===== config.mk =====
export PLATFORM = ihp-sg13g2
export DESIGN_NAME = vehicle_sensor_conditioner
export DESIGN_NICKNAME = d
export VERILOG_FILES = /design/src/rtl/traffic_pkg.sv /design/src/rtl/sensor_debounce.sv /design/src/rtl/vehicle_sensor_conditioner.sv
export SDC_FILE = /design/constraint.sdc
export NUM_CORES = 1
export LEC_CHECK = 0
export BUFFER_PORTS_ARGS = -buffer_cell sg13g2_buf_2
export CORE_AREA = 24 24 87 90
export DETAILED_ROUTE_END_ITERATION = 12
export DIE_AREA = 0 0 111 114
export PLACE_DENSITY = 0.78
export SLEW_MARGIN = 15
export SYNTH_ARGS = -nofsm -noshare
export SYNTH_HDL_FRONTEND = slang
export SYNTH_SLANG_ARGS = --single-unit

===== constraint.sdc =====
create_clock -name clock -period 1.2 [get_ports clock]
set_clock_uncertainty 0.05 [all_clocks]
set_input_delay 0.24 -clock clock [delete_from_list [all_inputs] [get_ports clock]]
set_output_delay 0.24 -clock clock [all_outputs]
set_load 0.01 [all_outputs]

===== src/rtl/traffic_pkg.sv =====
// Shared types and defaults for the east-west vehicle request path.
package traffic_pkg;

  typedef enum logic [1:0] {
    D_LOW  = 2'b00,
    D_RISE = 2'b01,
    D_HIGH = 2'b11,
    D_FALL = 2'b10
  } db_state_t;

  localparam int DEBOUNCE_CYCLES_DEF = 4;
  localparam int COUNT_W_DEF         = 4;
  localparam int MAX_WAIT_DEF        = 32;

  // Stability counter only needs to reach DEBOUNCE_CYCLES-1.
  function automatic int cnt_width(input int n);
    return (n > 2) ? $clog2(n) : 1;
  endfunction

endpackage


===== src/rtl/sensor_debounce.sv =====
// Synchronises the raw loop level, debounces it and emits one pulse per
// debounced rising edge.
module sensor_debounce
  import traffic_pkg::*;
#(
  parameter int DEBOUNCE_CYCLES = DEBOUNCE_CYCLES_DEF
) (
  input  logic clock,
  input  logic reset,
  input  logic sensor_raw,
  output logic db,
  output logic arrival
);

  localparam int              CNT_W     = cnt_width(DEBOUNCE_CYCLES);
  localparam logic [CNT_W-1:0] CNT_ZERO = CNT_W'(0);
  localparam logic [CNT_W-1:0] CNT_ONE  = CNT_W'(1);
  localparam logic [CNT_W-1:0] CNT_LAST = CNT_W'(DEBOUNCE_CYCLES - 1);
  localparam bit              ONE_STAGE = (DEBOUNCE_CYCLES == 1);

  logic             s1_r;
  logic             s2_r;
  db_state_t        state_r;
  logic [CNT_W-1:0] cnt_r;
  logic             db_r;
  logic             db_prev_r;

  // Two-flop synchroniser for the asynchronous loop level.
  always_ff @(posedge clock or negedge reset) begin
    if (!reset) begin
      s1_r <= 1'b0;
      s2_r <= 1'b0;
    end else begin
      s1_r <= sensor_raw;
      s2_r <= s1_r;
    end
  end

  // Debounce FSM; db_r is updated on the same edge the state settles.
  always_ff @(posedge clock or negedge reset) begin
    if (!reset) begin
      state_r <= D_LOW;
      cnt_r   <= CNT_ZERO;
      db_r    <= 1'b0;
    end else begin
      case (state_r)
        D_LOW: begin
          if (s2_r) begin
            if (ONE_STAGE) begin
              state_r <= D_HIGH;
              db_r    <= 1'b1;
              cnt_r   <= CNT_ZERO;
            end else begin
              state_r <= D_RISE;
              cnt_r   <= CNT_ONE;
            end
          end else begin
            db_r  <= 1'b0;
            cnt_r <= CNT_ZERO;
          end
        end
        D_RISE: begin
          if (!s2_r) begin
            state_r <= D_LOW;
            cnt_r   <= CNT_ZERO;
          end else if (cnt_r == CNT_LAST) begin
            state_r <= D_HIGH;
            db_r    <= 1'b1;
            cnt_r   <= CNT_ZERO;
          end else begin
            cnt_r <= cnt_r + CNT_ONE;
          end
        end
        D_HIGH: begin
          if (!s2_r) begin
            if (ONE_STAGE) begin
              state_r <= D_LOW;
              db_r    <= 1'b0;
              cnt_r   <= CNT_ZERO;
            end else begin
              state_r <= D_FALL;
              cnt_r   <= CNT_ONE;
            end
          end else begin
            db_r  <= 1'b1;
            cnt_r <= CNT_ZERO;
          end
        end
        D_FALL: begin
          if (s2_r) begin
            state_r <= D_HIGH;
            cnt_r   <= CNT_ZERO;
          end else if (cnt_r == CNT_LAST) begin
            state_r <= D_LOW;
            db_r    <= 1'b0;
            cnt_r   <= CNT_ZERO;
          end else begin
            cnt_r <= cnt_r + CNT_ONE;
          end
        end
        default: begin
          state_r <= D_LOW;
          db_r    <= 1'b0;
          cnt_r   <= CNT_ZERO;
        end
      endcase
    end
  end

  // Delayed copy of db for edge detection.
  always_ff @(posedge clock or negedge reset) begin
    if (!reset) begin
      db_prev_r <= 1'b0;
    end else begin
      db_prev_r <= db_r;
    end
  end

  assign db      = db_r;
  assign arrival = db_r & ~db_prev_r;

endmodule


===== src/rtl/vehicle_sensor_conditioner.sv =====
// Turns the debounced loop sensor into the controller request X, tracking
// unserved vehicles, long waits and dropped arrivals.
module vehicle_sensor_conditioner
  import traffic_pkg::*;
#(
  parameter int DEBOUNCE_CYCLES = DEBOUNCE_CYCLES_DEF,
  parameter int COUNT_W         = COUNT_W_DEF,
  parameter int MAX_WAIT        = MAX_WAIT_DEF,
  parameter int WAIT_W          = 6
) (
  input  logic               clock,
  input  logic               reset,
  input  logic               sensor_raw,
  input  logic               serve,
  input  logic               flush,
  output logic               X,
  output logic [COUNT_W-1:0] pending_count,
  output logic               urgent,
  output logic               overflow
);

  localparam logic [COUNT_W-1:0] CNT_ZERO = COUNT_W'(0);
  localparam logic [COUNT_W-1:0] CNT_ONE  = COUNT_W'(1);
  localparam logic [COUNT_W-1:0] CNT_MAX  = {COUNT_W{1'b1}};
  localparam logic [WAIT_W-1:0]  TMR_ZERO = WAIT_W'(0);
  localparam logic [WAIT_W-1:0]  TMR_ONE  = WAIT_W'(1);
  localparam logic [WAIT_W-1:0]  TMR_MAX  = WAIT_W'(MAX_WAIT);

  logic               arrival_s;
  logic               unused_db_s;
  logic               accepted_serve_s;
  logic [WAIT_W-1:0]  timer_inc_s;
  logic [COUNT_W-1:0] count_r;
  logic               overflow_r;
  logic [WAIT_W-1:0]  timer_r;
  logic               urgent_r;

  sensor_debounce #(
    .DEBOUNCE_CYCLES(DEBOUNCE_CYCLES)
  ) u_debounce (
    .clock     (clock),
    .reset     (reset),
    .sensor_raw(sensor_raw),
    .db        (unused_db_s),
    .arrival   (arrival_s)
  );

  assign accepted_serve_s = serve & (count_r != CNT_ZERO);
  assign timer_inc_s      = timer_r + TMR_ONE;

  // Pending-vehicle counter with sticky overflow, in priority order.
  always_ff @(posedge clock or negedge reset) begin
    if (!reset) begin
      count_r    <= CNT_ZERO;
      overflow_r <= 1'b0;
    end else if (flush) begin
      count_r    <= CNT_ZERO;
      overflow_r <= 1'b0;
    end else if (arrival_s && accepted_serve_s) begin
      count_r <= count_r;
    end else if (arrival_s && (count_r == CNT_MAX)) begin
      overflow_r <= 1'b1;
    end else if (arrival_s) begin
      count_r <= count_r + CNT_ONE;
    end else if (accepted_serve_s) begin
      count_r <= count_r - CNT_ONE;
    end else begin
      count_r <= count_r;
    end
  end

  // Wait timer: restarts on every accepted serve, saturates at MAX_WAIT.
  always_ff @(posedge clock or negedge reset) begin
    if (!reset) begin
      timer_r  <= TMR_ZERO;
      urgent_r <= 1'b0;
    end else if (flush || !X || accepted_serve_s) begin
      timer_r  <= TMR_ZERO;
      urgent_r <= 1'b0;
    end else if (timer_r != TMR_MAX) begin
      timer_r  <= timer_inc_s;
      urgent_r <= (timer_inc_s == TMR_MAX);
    end else begin
      urgent_r <= 1'b1;
    end
  end

  assign pending_count = count_r;
  assign X             = (count_r != CNT_ZERO);
  assign urgent        = urgent_r;
  assign overflow      = overflow_r;

endmodule

===== ihp-sg13g2_excerpts/config.mk =====
# Excerpt of ihp-sg13g2/config.mk
# The design's config.mk overrides what is set with ?=.
export DONT_USE_CELLS += \
sg13g2_lgcp_1 \
sg13g2_sighold \
sg13g2_slgcp_1 \
sg13g2_dfrbp_2
export IO_PLACER_V ?= Metal2
export IO_PLACER_H ?= Metal3
export MIN_ROUTING_LAYER    ?= Metal2
export MAX_ROUTING_LAYER    ?= Metal5

===== ihp-sg13g2_excerpts/tech.lef =====
# Excerpt of ihp-sg13g2/lef/sg13g2_tech.lef
LAYER Metal2
  TYPE ROUTING ;
  DIRECTION VERTICAL ;
  PITCH 0.48 ;
  WIDTH 0.20 ;
END Metal2
LAYER Metal3
  TYPE ROUTING ;
  DIRECTION HORIZONTAL ;
  PITCH 0.42 ;
  WIDTH 0.20 ;
END Metal3
LAYER Metal4
  TYPE ROUTING ;
  DIRECTION VERTICAL ;
  PITCH 0.48 ;
  WIDTH 0.20 ;
END Metal4
LAYER Metal5
  TYPE ROUTING ;
  DIRECTION HORIZONTAL ;
  PITCH 0.42 ;
  WIDTH 0.20 ;
END Metal5
# Excerpt of ihp-sg13g2/lef/sg13g2_stdcell.lef
SITE CoreSite
  CLASS CORE ;
  SIZE 0.48 BY 3.78 ;
END CoreSite

===== ihp-sg13g2_excerpts/setRC.tcl =====
# Excerpt of ihp-sg13g2/setRC.tcl
# Resistance in kohm and capacitance in pF, per um of wire. Final timing uses extracted values instead.
set_layer_rc -layer Metal2 -resistance 2.53519E-03 -capacitance 1.69121E-04
set_layer_rc -layer Metal3 -resistance 1.54329E-03 -capacitance 1.82832E-04
set_layer_rc -layer Metal4 -resistance 6.31424E-04 -capacitance 1.66454E-04
set_layer_rc -layer Metal5 -resistance 6.84051E-04 -capacitance 8.57431E-05
set_wire_rc -signal -resistance 2.07259E-03 -capacitance 1.73072E-04
set_wire_rc -clock -resistance 2.48603E-03 -capacitance 1.44812E-04

===== ihp-sg13g2_excerpts/cells.lib =====
/* Parts of the Liberty data used for synthesis and timing (excerpt, values as in the source). It
   holds, for a selection of cell families, the type with the most total area after synthesis (run
   1). It also covers part of the worst setup path after layout (run 1). Delay tables are given for
   some arcs of that path, cut to the rows and columns near its slews and loads. Further tables are
   examples, with their first few index points only. Other cells, attributes and tables are omitted.
   */
/* ihp-sg13g2/lib/sg13g2_stdcell_typ_1p20V_25C.lib */
library (sg13g2_stdcell_typ_1p20V_25C) {
  delay_model : table_lookup;
  capacitive_load_unit (1,pf);
  leakage_power_unit : "1pW";
  time_unit : "1ns";
  voltage_unit : "1V";
  nom_temperature : 25;
  nom_voltage : 1.2;
  operating_conditions (sg13g2_stdcell_typ_1p20V_25C) {
    process : 1;
    temperature : 25;
    voltage : 1.2;
  }
  lu_table_template (TIMING_DELAY_7x7ds1) {
    variable_1 : input_net_transition;
    variable_2 : total_output_net_capacitance;
  }
  power_lut_template (passive_POWER_7x1ds1) {
    variable_1 : input_transition_time;
  }
  cell (sg13g2_a21oi_1) {
    area : 9.072;
    cell_leakage_power : 114.477;
    pin (Y) {
      direction : "output";
      function : "!((A1*A2)+B1)";
    }
    pin (A1) {
      direction : "input";
      capacitance : 0.00301392;
      rise_capacitance : 0.00298592;
      fall_capacitance : 0.00304192;
    }
    pin (A2) {
      direction : "input";
      capacitance : 0.00304949;
      rise_capacitance : 0.00309582;
      fall_capacitance : 0.00300316;
    }
    pin (B1) {
      direction : "input";
      capacitance : 0.00287829;
      rise_capacitance : 0.0029488;
      fall_capacitance : 0.00280779;
    }
  }
  cell (sg13g2_buf_2) {
    area : 9.072;
    pin (X) {
      direction : "output";
      function : "A";
      timing () {
        related_pin : "A";
        timing_sense : positive_unate;
        timing_type : combinational;
        cell_fall (TIMING_DELAY_7x7ds1) {
          index_1 ("0.0186, 0.0966");
          index_2 ("0.001, 0.0468");
          values ( \
            "0.0610477, 0.122568", \
            "0.0973287, 0.160149" \
          );
        }
      }
    }
    pin (A) {
      direction : "input";
      capacitance : 0.00261926;
      rise_capacitance : 0.002663;
      fall_capacitance : 0.00257552;
    }
  }
  cell (sg13g2_dfrbpq_1) {
    area : 48.9888;
    cell_leakage_power : 510.516;
    pin (Q) {
      direction : "output";
      function : "IQ";
      timing () {
        related_pin : "CLK";
        timing_sense : non_unate;
        timing_type : rising_edge;
        cell_fall (TIMING_DELAY_7x7ds1) {
          index_1 ("0.0186, 0.0966");
          index_2 ("0.001, 0.0234");
          values ( \
            "0.154285, 0.209118", \
            "0.191894, 0.246853" \
          );
        }
      }
    }
    pin (CLK) {
      direction : "input";
      capacitance : 0.00276968;
      rise_capacitance : 0.00296935;
      fall_capacitance : 0.00253673;
      internal_power () {
        rise_power (passive_POWER_7x1ds1) {
          index_1 ("0.0186, 0.0966, 0.174");
          values ( \
            "0.0110468, 0.0106605, 0.0106869" \
          );
        }
      }
    }
    pin (D) {
      direction : "input";
      capacitance : 0.00141962;
      rise_capacitance : 0.00140953;
      fall_capacitance : 0.00142972;
    }
    pin (RESET_B) {
      direction : "input";
      capacitance : 0.00508666;
      rise_capacitance : 0.00509659;
      fall_capacitance : 0.00507838;
    }
    ff (IQ,IQN) {
      clear : "RESET_B'";
      clocked_on : "CLK";
      next_state : "D";
    }
  }
  cell (sg13g2_inv_2) {
    area : 7.2576;
    pin (Y) {
      direction : "output";
      function : "!(A)";
      timing () {
        related_pin : "A";
        timing_sense : negative_unate;
        timing_type : combinational;
        cell_fall (TIMING_DELAY_7x7ds1) {
          index_1 ("0.174, 0.3294, 0.6408");
          index_2 ("0.001, 0.0468");
          values ( \
            "0.0429622, 0.15119", \
            "0.0539328, 0.201876", \
            "0.0687964, 0.27678" \
          );
        }
      }
    }
    pin (A) {
      direction : "input";
      capacitance : 0.00567488;
      rise_capacitance : 0.0057764;
      fall_capacitance : 0.00557335;
    }
  }
  cell (sg13g2_nand2_1) {
    area : 7.2576;
    cell_leakage_power : 81.2456;
    pin (Y) {
      direction : "output";
      function : "!(A*B)";
    }
    pin (A) {
      direction : "input";
      capacitance : 0.00288593;
      rise_capacitance : 0.00292764;
      fall_capacitance : 0.00284422;
    }
    pin (B) {
      direction : "input";
      capacitance : 0.00297812;
      rise_capacitance : 0.00309603;
      fall_capacitance : 0.0028602;
    }
  }
  cell (sg13g2_nor4_2) {
    area : 21.7728;
    pin (Y) {
      direction : "output";
      function : "!(A+B+C+D)";
      timing () {
        related_pin : "A";
        timing_sense : negative_unate;
        timing_type : combinational;
        cell_rise (TIMING_DELAY_7x7ds1) {
          index_1 ("0.0186, 0.0966, 0.174");
          index_2 ("0.001, 0.0468");
          values ( \
            "0.111204, 0.386114", \
            "0.13666, 0.41212", \
            "0.153314, 0.431654" \
          );
        }
      }
    }
    pin (A) {
      direction : "input";
      capacitance : 0.00575888;
      rise_capacitance : 0.00569235;
      fall_capacitance : 0.0058254;
    }
    pin (B) {
      direction : "input";
      capacitance : 0.00571716;
      rise_capacitance : 0.00569981;
      fall_capacitance : 0.0057345;
    }
    pin (C) {
      direction : "input";
      capacitance : 0.00567206;
      rise_capacitance : 0.00570015;
      fall_capacitance : 0.00564397;
    }
    pin (D) {
      direction : "input";
      capacitance : 0.00553397;
      rise_capacitance : 0.00571868;
      fall_capacitance : 0.00534926;
    }
  }
  cell (sg13g2_o21ai_1) {
    area : 9.072;
    cell_leakage_power : 126.64;
    pin (Y) {
      direction : "output";
      function : "!((A1+A2)*B1)";
    }
    pin (A1) {
      direction : "input";
      capacitance : 0.00337155;
      rise_capacitance : 0.00346418;
      fall_capacitance : 0.00327892;
    }
    pin (A2) {
      direction : "input";
      capacitance : 0.0033406;
      rise_capacitance : 0.00352754;
      fall_capacitance : 0.00315366;
    }
    pin (B1) {
      direction : "input";
      capacitance : 0.00320963;
      rise_capacitance : 0.00329962;
      fall_capacitance : 0.00311964;
    }
  }
  cell (sg13g2_xnor2_1) {
    area : 14.5152;
    cell_leakage_power : 194.767;
    pin (Y) {
      direction : "output";
      function : "!(A^B)";
    }
    pin (A) {
      direction : "input";
      capacitance : 0.00562179;
      rise_capacitance : 0.00565498;
      fall_capacitance : 0.0055886;
    }
    pin (B) {
      direction : "input";
      capacitance : 0.00508831;
      rise_capacitance : 0.00510961;
      fall_capacitance : 0.00506701;
    }
  }
}

* Word level (Yosys, flattened, before mapping)
Index checks and enable logic that the tools add are counted.
Storage, ports and cells: flip-flop bits (word level) 20, input port bits 5, output and inout bits 7
Operators by class: add/sub/neg operators 4, eq/ne operators 19, muxes and demuxes 32, bitwise logic cells 3, reduce and logical (&&, ||, !) cells 14
Operators with widths (count):
- 4-bit 2-to-1 mux | 5
- 2-bit 2-to-1 mux | 9
- 2-bit case mux with 4 select lines | 2
- 1-bit 2-to-1 mux | 13
- 6-bit 2-to-1 mux | 2
- 2-bit by 1-bit != test with 1-bit output, second input constant | 5
- 2-bit != test, second input constant | 5
- 6-bit by 1-bit adder with 6-bit output, second input constant | 1
- 2-bit == test, second input constant | 3
- 6-bit == test, second input constant | 1
- 6-bit != test, second input constant | 1
- 6-bit AND reduction | 1
- 4-bit by 1-bit adder with 4-bit output, second input constant | 1
- 4-bit == test, second input constant | 1
- 1-bit case mux with 4 select lines | 1
- 4-bit AND reduction | 1
- 2-bit nonzero test | 2
- 4-bit nonzero test | 1
- 4-bit by 1-bit subtractor with 4-bit output, second input constant | 1
- 3-bit by 1-bit != test with 1-bit output, second input constant | 1
- 3-bit != test, second input constant | 1
- 3-bit AND reduction | 1
- 3-bit nonzero test | 1
- 2-bit by 1-bit adder with 2-bit output, second input constant | 1
- 8 further kinds | 11

* Longest topological paths before layout
Gate-level depths: netlist (run 1).
depth after elaboration 7, mapped depth 6, gate-level depth less buffers 5

* Modules after synthesis
A second synthesis (run 1) with hierarchy kept.
Unflattened totals: cell total of the unflattened synthesis 97, area, all modules 1754.5 um2
By module, submodules not included:
- vehicle_sensor_conditioner | times used 1, cells an instance 68, area each 1144.9 um2, seq. area each 587.9 um2
- sensor_debounce | times used 1, cells an instance 29, area each 609.6 um2, seq. area each 391.9 um2

* Least setup slack after synthesis (run 1)
Ideal clock, no wire load.
path kind register to register, start point register count_r[0] (netlist: pending_count[0]), end point register count_r[0] (netlist: pending_count[0]), arrival time 0.830 ns, setup slack 0.200 ns, cell stages (with the launch flop) 7, period minus slack after synthesis 1.000 ns, path through dfrbpq_1 buf_8 nor4_2 inv_2 a21o_1 a21o_1 a21oi_2
On the way: elaborated cells on any way between the ends 16, classes of those cells add/sub: 2; eq/ne: 3; mux: 5; bitwise: 1; reduce/logical: 5
RTL lines:
- start: declaration | line vehicle_sensor_conditioner.sv:33 | logic [COUNT_W-1:0] count_r;
- start signal: assignment | line vehicle_sensor_conditioner.sv:60 | count_r <= count_r;
- start signal: assignment | line vehicle_sensor_conditioner.sv:64 | count_r <= count_r + CNT_ONE;
- start signal: assignment | line vehicle_sensor_conditioner.sv:66 | count_r <= count_r - CNT_ONE;
- 4-bit nonzero test *
- named net X | line vehicle_sensor_conditioner.sv:16 | output logic X,
- 1-bit AND * | line vehicle_sensor_conditioner.sv:48 | assign accepted_serve_s = serve & (count_r != CNT_ZERO);
- 1-bit logical AND | line vehicle_sensor_conditioner.sv:59 | end else if (arrival_s && accepted_serve_s) begin
- 2-bit != test (no line)
- 3-bit AND reduction (no line) *
Mark *: on every way through the listed nets, which the timed path passes. The rest lies on a longest branch. The select of a mux whose other input is x is not followed. A chain may end at the register's enable or synchronous reset.

* Worst setup path after layout (run 1)
start point register count_r[0] (netlist: pending_count[0]), end point output X
On the way: cells in the longest elaborated chain, start to end 1
Ends and longest elaborated chain:
- 4-bit nonzero test | line vehicle_sensor_conditioner.sv:89 | assign X = (count_r != CNT_ZERO);
- end: declaration | line vehicle_sensor_conditioner.sv:16
Every way passes these cells.

* Use of the excerpt's cells after synthesis (run 1)
Cells by type:
- dfrbpq_1 | count 20, total area 979.8 um2
- a21oi_1 | count 11, total area 99.8 um2
- nand2_1 | count 10, total area 72.6 um2
- xnor2_1 | count 4, total area 58.1 um2
- o21ai_1 | count 6, total area 54.4 um2
- nor4_2 | count 1, total area 21.8 um2
- buf_2 | count 1, total area 9.1 um2
- inv_2 | count 1, total area 7.3 um2
- other types (21) | count 55, total area 537.0 um2
- total | count 109, total area 1839.8 um2

* Slew, load and delay along the final worst setup path (run 1)
Extracted parasitics: loads include the wires, and delays are computed at the effective capacitance, not at the whole load.
Start of the path: path kind register to output, clock arrival at the launching flip-flop 0.1860 ns
Arc by arc:
- dfrbpq_1 | arc CLK to Q, edge in and out rise to fall, wire delay to the input 0.0000 ns, slew at the input 0.0549 ns, fanout 4, load 0.0182 pF, cell delay 0.2137 ns
- nor4_2 | arc A to Y, edge in and out fall to rise, wire delay to the input 0.0002 ns, slew at the input 0.0636 ns, fanout 3, load 0.0159 pF, cell delay 0.2151 ns
- inv_2 | arc A to Y, edge in and out rise to fall, wire delay to the input 0.0002 ns, slew at the input 0.1903 ns, fanout 3, load 0.0127 pF, cell delay 0.0729 ns
- buf_2 | arc A to X, edge in and out fall to fall, wire delay to the input 0.0001 ns, slew at the input 0.0516 ns, fanout 1, load 0.0127 pF, cell delay 0.0922 ns
End of the path: arrival time 0.7806 ns, required time 0.9100 ns, setup slack 0.1294 ns

==> parameters.txt, run 1 <==
Parameter                              Value

Worst hold path
  Class of the tightest hold or removal check    primary input to flip-flop
  Destination of the worst hold path    u_debounce.s1_r$_DFF_PN0_
  Hold path cells    1
  Worst min-delay path startpoint    sensor_raw

Logic synthesis
  Syn Std Cell Area    1840 um^2
  Synth warn    1
  Yosys top cell area share    a little over half
  Synth Register Bits    20
  Number of instances in the synthesized netlist    109
  Largest cells by area after synthesis    sg13g2_dfrbpq_1 53%, sg13g2_a21oi_1 5.4%, sg13g2_nand2_1 3.9%
  Avg Synthesized Cell Area    between 15 and 20 um^2
  Synthesized Nets    between 100 and 150
  Count of cell types in the netlist    29
  Largest area contributor in the synthesized netlist    sg13g2_dfrbpq_1
  Register area share after synthesis    between 50% and 60%

GRT
  Initial antenna violation count    0
  Wire length of the first global-routing pass    4.60 mm
  Global router's overall resource usage    3.33%
  Pin count of the biggest net entering global routing    9
  Sum of overflow across all layers after global routing    0
  Via count of the first global-routing pass    818

Routing
  Vias per Instance    5.90
  Aggregate routed wire length    about 2.6 mm
  Routed vias    between 700 and 800
  Antenna-violating nets left    0
  First-pass detailed-route iteration total    4
  DRT iter0 DRCs    19
  Wirelength per Cell    between 20 and 25 um
  Count of unresolved DRC violations after routing    0

Critical path
  WP data arrival    780 ps
  Crit path cell chain    nor4_2 -> inv_2 -> buf_2
  Maximum fanout encountered on the critical timing path    4
  Class of the most critical setup path    flip-flop to output port
  CP endpoint kind    output port
  Worst-path cell with the longest stage delay    sg13g2_nor4_2
  Category of cells accounting for the largest share of critical-path delay    simple AND/OR/NAND/NOR gates
  Kind of start point of the critical path    flip-flop
  Worst reg2reg path endpoint    pending_count[0]$_DFFE_PN0P_
  Required arrival time at the worst endpoint    910 ps
  CP peak stage delay    between 200 and 250 ps
  Count of cells along the worst register-to-register path    5
  Setup slack, reg-to-reg    220 ps
  Reg-to-Reg Start    u_debounce.db$_DFFE_PN0P_
  Count of buffer and inverter cells on the critical path    2

Power
  Maximum resistive drop on vdd    between 0.005 and 0.006 V
  Clock Power Share    between 10% and 20%
  Static leakage    121 nW
  Combinational fraction of design power    11.6%
  Total power    0.00131 W
  Switching power    0.000235 W
  Internal Power    roughly 0.0011 W
  Portion of total power attributed to sequential cells    72.0%
  Sw Share    between 10% and 20%
  Power per unit of standard cell area    about 660 nW/um^2

Timing
  Headroom to the max-slew limit    92.4%
  Post-route setup TNS    0 ps
  F_max    934 MHz
  Final hold violations    0
  Worst Tran Pin Value    190 ps
  Final-report setup violation count    0
  Final number of max-transition violations    0
  Unrepaired setup endpoints after global routing    false
  Post-route fraction of the period consumed by the critical path    89.2%
  Clock period minus worst slack    1070 ps
  Number of max-fanout violations in the final report    0

Finish
  Synthesis-to-layout area growth    8.09%
  Most common cell after layout, fill and taps aside    sg13g2_dfrbpq_1
  Fraction of final layout cells with drive strength greater than 1    15.5%
  Count of filler cells inserted in the layout    221
  Diodes inserted    0
  Final-stage net count    136
  Most used cells in the layout excluding fill and tap cells    20 x sg13g2_dfrbpq_1, 16 x sg13g2_buf_2, 11 x sg13g2_a21oi_1

Die
  Tapcell Cnt    0
  Starting Density    48.4%
  Area of the die    approximately 13,000 um^2
  Number of top-level design ports    12
  Core area    3800 um^2
  Die height    roughly 110 um
  Die Span X    between 100 and 150 um
  Cell Rows    16

Placement
  Number of port buffers    11
  Half-perimeter wire length after placement    2.04 mm
  RD Place Congestion    between 0.4 and 0.5

Clocking
  # H-tree levels    2
  Clock tree from TritonCTS    built
  Buffer count from post-CTS setup fixing    0
  TritonCTS sink count    20
  Post-CTS Hold Fix Bufs    0
  Clock transition at the register clock pins on the worst setup and hold paths after CTS    60 ps
  Clock buffers created by TritonCTS    5
  Number of buffers on the longest clock path    2
  Clock root cell    sg13g2_buf_2
  Clk Latency, worst-skew pair    190 ps
  Number of gates resized after cts    0

Job
  Max-cap check violation count    0

Outcome
  Run status    finished, final reports clean
layer usage:
metal | global-route usage [%] | routed length (um) | part of all wire (%)
Metal5 | 0 | 0 | 0
Metal4 | 0 | 44 | 1.7
Metal3 | 5.06 | 1140 | 43
Metal2 | 8.75 | 1450 | 55
worst max-delay path by stage:
stage	start	endpoint	slack, ps	cells after the start
finish	pending_count[0]$_DFFE_PN0P_	X	130	3
global route	pending_count[0]$_DFFE_PN0P_	X	40	3
CTS	pending_count[0]$_DFFE_PN0P_	X	100	3
detailed placement	serve	pending_count[2]$_DFFE_PN0P_	210	5
global placement	serve	pending_count[2]$_DFFE_PN0P_	230	5
floorplan	pending_count[0]$_DFFE_PN0P_	pending_count[0]$_DFFE_PN0P_	200	6
cells in the mapped netlist, drive strengths merged:
cell type	count
nand3	8
o21ai	6
xnor2	4
and3	1
nand3b	1
nor3	2
or3	3
a21o	2
nor2b	5
a21oi	12
nor2	7
and2	4
nand2	10
or2	2
nor4	4
nand4	2
dfrbpq	20
a22oi	1
xor2	2
nand2b	2
buf	4
inv	7
stage by stage:
step	util (%)	instances	setup WS, ps	hold WS, ps	cell area [um^2]
CTS	52.3	129	99.0	70.7	1990
floorplan	-	109	200	134	1840
finish	52.3	129	129	82.0	1990
global placement	51.1	124	233	136	1940
detailed placement	51.1	124	206	136	1940
global route	52.3	129	35.7	44.8	1990
cell families (layout without fill, tap and decap cells):
group	Yosys count	in the layout	synth area share, %
AO/OA/AOI/OAI	21	21	11.1
XOR/XNOR	6	6	4.73
buffers and inverters	11	31	5.13
flip-flops	20	20	53.3
AND/OR/NAND/NOR	51	51	25.7
power by group through the flow:
stage | clock (W) | sequential [W] | combinational, W
after global placement | 0 | 0.000953 | 0.000150
after floorplan | 0 | 0.000954 | 0.000114
after CTS | 0.000225 | 0.000940 | 0.000154
after detailed placement | 0 | 0.000954 | 0.000153
final | 0.000214 | 0.000940 | 0.000152
after global routing | 0.000257 | 0.000941 | 0.000169
flip-flops by register name, indices dropped and copies added, names as in the netlist:
name,cells
u_debounce.db,1
u_debounce.db_prev_r,1
u_debounce.state_r,2
u_debounce.s2_r,1
u_debounce.s1_r,1
u_debounce.cnt_r,2
pending_count,4
overflow,1
timer_r,6
urgent,1
layout make-up:
class	count	area (um^2)	share of cell area, %
clock buffer	5	45.4	2.28
timing repair buffer	19	158	7.94
multi-input combinational	78	766	38.5
sequential	20	980	49.3
inverter	7	39.9	2.01
worst register-to-register path, stage by stage, from the launching register on:
cell	delay [ps]
sg13g2_dfrbpq_1	220
sg13g2_nand2b_1	160
sg13g2_buf_1	130
sg13g2_a21o_1	110
sg13g2_a21o_1	120
sg13g2_a21oi_2	60
No activity file was read; power rests on OpenSTA's default activity.
==> run 2, diff against run 1 <==
- BUFFER_PORTS_ARGS: -buffer_cell sg13g2_buf_2 -> not set
- DONT_BUFFER_PORTS: not set -> 1
- PLACE_DENSITY: 0.78 -> 0.74
==> run 2 against run 1 <==
Wire length up 1.9%. Maximum frequency increased by 1.1%. Global-route usage decreased by 0.14 points. Count of clock-buffer cells in the layout unchanged. Critical path depth rose by 2. Sequential power is essentially flat. First-iteration DRC count grew to 3.4 times the previous value. Total power shrank 1.9%. Clock power increased by 3%. Via count increased by 0.66%.
==> parameters.txt, run 2 (same netlist as run 1, synthesis figures left out) <==
Parameter                              Value

Power
  Sw Share    17.4% (-0.54 points)
  Power per unit of standard cell area    680 nW/um^2 (+3.6%)
  Switching power    0.000223 W (-4.9%)
  Static leakage    126 nW (+4.5%)
  Maximum resistive drop on vdd    0.00340 V (-38%)
  Combinational fraction of design power    9.3% (-2.3 points)
  Internal Power    0.00106 W (-1.3%)
  Portion of total power attributed to sequential cells    73.6% (+1.6 points)
  Clock Power Share    17.1% (+0.7 points)

Routing
  Aggregate routed wire length    2.69 mm (+1.9%)
  Metal3 wire len    1.13 mm (-0.53%)
  Routed vias    766 (+0.66%)
  Count of unresolved DRC violations after routing    0 (unchanged)
  Metal2 routed wirelength after detailed routing    1.49 mm (+2.7%)
  DRT iter0 DRCs    65 (+46)
  Uppermost metal layer occupied by signal nets    Metal4
  Sum of Metal4 wire segment lengths after detailed routing    61 um (+39%)
  First-pass detailed-route iteration total    4 (unchanged)
  Wirelength per Cell    23.2 um (+13%)
  Antenna-violating nets left    0 (unchanged)
  Vias per Instance    6.60 (+12%)

Finish
  Largest register FFs    6 (unchanged)
  Diodes inserted    0 (unchanged)
  Reg with most FFs    timer_r
  Synthesis-to-layout area growth    2.37%
  Count of filler cells inserted in the layout    223 (+0.90%)
  Final-stage net count    123 (-9.6%)
  Fraction of final layout cells with drive strength greater than 1    7.76% (-7.7 points)
  Most common cell after layout, fill and taps aside    sg13g2_dfrbpq_1
  Most used cells in the layout excluding fill and tap cells    20 x sg13g2_dfrbpq_1, 11 x sg13g2_a21oi_1, 10 x sg13g2_nand2_1

GRT
  Pin count of the biggest net entering global routing    21 (+12)
  Sum of overflow across all layers after global routing    0 (unchanged)
  Initial antenna violation count    0 (unchanged)
  Wire length of the first global-routing pass    4.31 mm (-6.3%)
  Via count of the first global-routing pass    751 (-8.2%)
  Global router's overall resource usage    3.19% (-0.14 points)

Timing
  Worst Tran Pin Value    192 ps (+1.82 ps)
  Final hold violations    0 (unchanged)
  Clock period minus worst slack    1060 ps (-11.7 ps)
  Final worst slack    141 ps (+11.7 ps)
  Headroom to the max-slew limit    92.3% (about the same)
  Number of max-fanout violations in the final report    0 (unchanged)
  Unrepaired setup endpoints after global routing    false
  Hold Worst Slack    43.1 ps (-38.9 ps)
  Post-route setup TNS    0 ps (unchanged)
  Post-route fraction of the period consumed by the critical path    88.2% (-0.98 points)
  F_max    944 MHz (+1.1%)
  Final number of max-transition violations    0 (unchanged)
  Final-report setup violation count    0 (unchanged)

Worst hold path
  Hold path cells    1 (unchanged)
  Class of the tightest hold or removal check    primary input to flip-flop

Die
  Tapcell Cnt    0 (unchanged)
  Starting Density    48.4% (unchanged)
  Cell Rows    16 (unchanged)
  Core area    3800 um^2 (unchanged)
  Die height    114 um (unchanged)
  Number of top-level design ports    12 (unchanged)
  Die Span X    111 um (unchanged)
  Area of the die    12,700 um^2 (unchanged)

Critical path
  Worst-path cell with the longest stage delay    sg13g2_dfrbpq_1
  Critical path capture point    pending_count[1]$_DFFE_PN0P_
  CP endpoint kind    flip-flop
  Worst reg2reg path endpoint    pending_count[1]$_DFFE_PN0P_
  WP data arrival    1050 ps (+270 ps)
  Critical Path Start    pending_count[0]$_DFFE_PN0P_
  Setup slack, reg-to-reg    140 ps (-80 ps)
  Most frequent cell on the critical path    sg13g2_nor2b_1
  Reg-to-Reg Start    pending_count[0]$_DFFE_PN0P_
  Kind of start point of the critical path    flip-flop
  Count of cells along the worst register-to-register path    5 (unchanged)
  CP peak stage delay    240 ps (+20 ps)
  Crit path cell chain    buf_1 -> nor2b_1 -> and2_1 -> nor2b_1 -> nor4_1
  Maximum fanout encountered on the critical timing path    6 (+2)
  Required arrival time at the worst endpoint    1190 ps (+280 ps)
  Class of the most critical setup path    flip-flop to flip-flop

Placement
  Number of port buffers    0 (-11)
  Worst slack at placement    151 ps (-54.2 ps)
  RD Place Congestion    0.476 (-2.6%)
  Half-perimeter wire length after placement    2.00 mm (-2.2%)

Outcome
  Run status    finished, final reports clean

Clocking
  TritonCTS sink count    20 (unchanged)
  Clock buffers created by TritonCTS    5 (unchanged)
  Clock root cell    sg13g2_buf_2
  Number of buffers on the longest clock path    2 (unchanged)
  Clock tree from TritonCTS    built
  Clock transition at the register clock pins on the worst setup and hold paths after CTS    60 ps (about the same)
  Buffer count from post-CTS setup fixing    0 (unchanged)
  # H-tree levels    2 (unchanged)
  Clk Latency, worst-skew pair    190 ps (about the same)

Job
  Max-cap check violation count    0 (unchanged)
[run 2: metrics by stage]
| stage | total power [W] | instance area, um^2 | utilization, % | instances |
|---|---|---|---|---|
| 4_1_cts | 0.00129 | 1870 | 49.1 | 115 |
| 3_3_place_gp | 0.00107 | 1820 | 47.9 | 110 |
| 5_1_grt | 0.00133 | 1880 | 49.5 | 116 |
| 2_1_floorplan | 0.00107 | 1840 | - | 109 |
| 6_report | 0.00128 | 1880 | 49.5 | 116 |
| 3_5_place_dp | 0.00107 | 1820 | 47.9 | 110 |
[run 2: worst min path at each step]
stage / endpoint / from
floorplan: u_debounce.s2_r$_DFF_PN0_ / u_debounce.s1_r$_DFF_PN0_
global placement: u_debounce.s2_r$_DFF_PN0_ / u_debounce.s1_r$_DFF_PN0_
detailed placement: u_debounce.s2_r$_DFF_PN0_ / u_debounce.s1_r$_DFF_PN0_
CTS: u_debounce.s1_r$_DFF_PN0_ / sensor_raw
global route: pending_count[0]$_DFFE_PN0P_ / flush
finish: pending_count[0]$_DFFE_PN0P_ / flush
[run 2: timing repair]
item | CTS | global route
resized for setup | 0 | 0
endpoints found under the hold margin | 0 | 1
hold buffers | 0 | 1
[run 2: area by class of cell]
class	count	area, um^2	area share, %
Sequential cell	20	980	52.0
Multi-Input combinational cell	78	766	40.7
Timing Repair Buffer	6	52.6	2.79
Clock buffer	5	45.4	2.41
Inverter	7	39.9	2.12
[run 2: power by group through the flow]
stage,Clock [W],Combinational (W),Sequential (W)
after floorplan,0,0.000114,0.000954
after global placement,0,0.000115,0.000955
after detailed placement,0,0.000118,0.000957
after CTS,0.000226,0.000118,0.000942
after global routing,0.000253,0.000134,0.000943
final,0.000220,0.000119,0.000942
[run 2: worst max-delay path, delay by kind of cell (launching register included)]
kind / cells / cell delay [ps]
DFF: 1 / 240
and+or+nand+nor: 4 / 450
buffers and inverters: 1 / 170
[run 2: layer usage]
layer	vias up	GRT usage [%]
Metal5	-	0
Metal4	0	0
Metal3	14	5.14
Metal2	350	7.98
Metal1	402	-
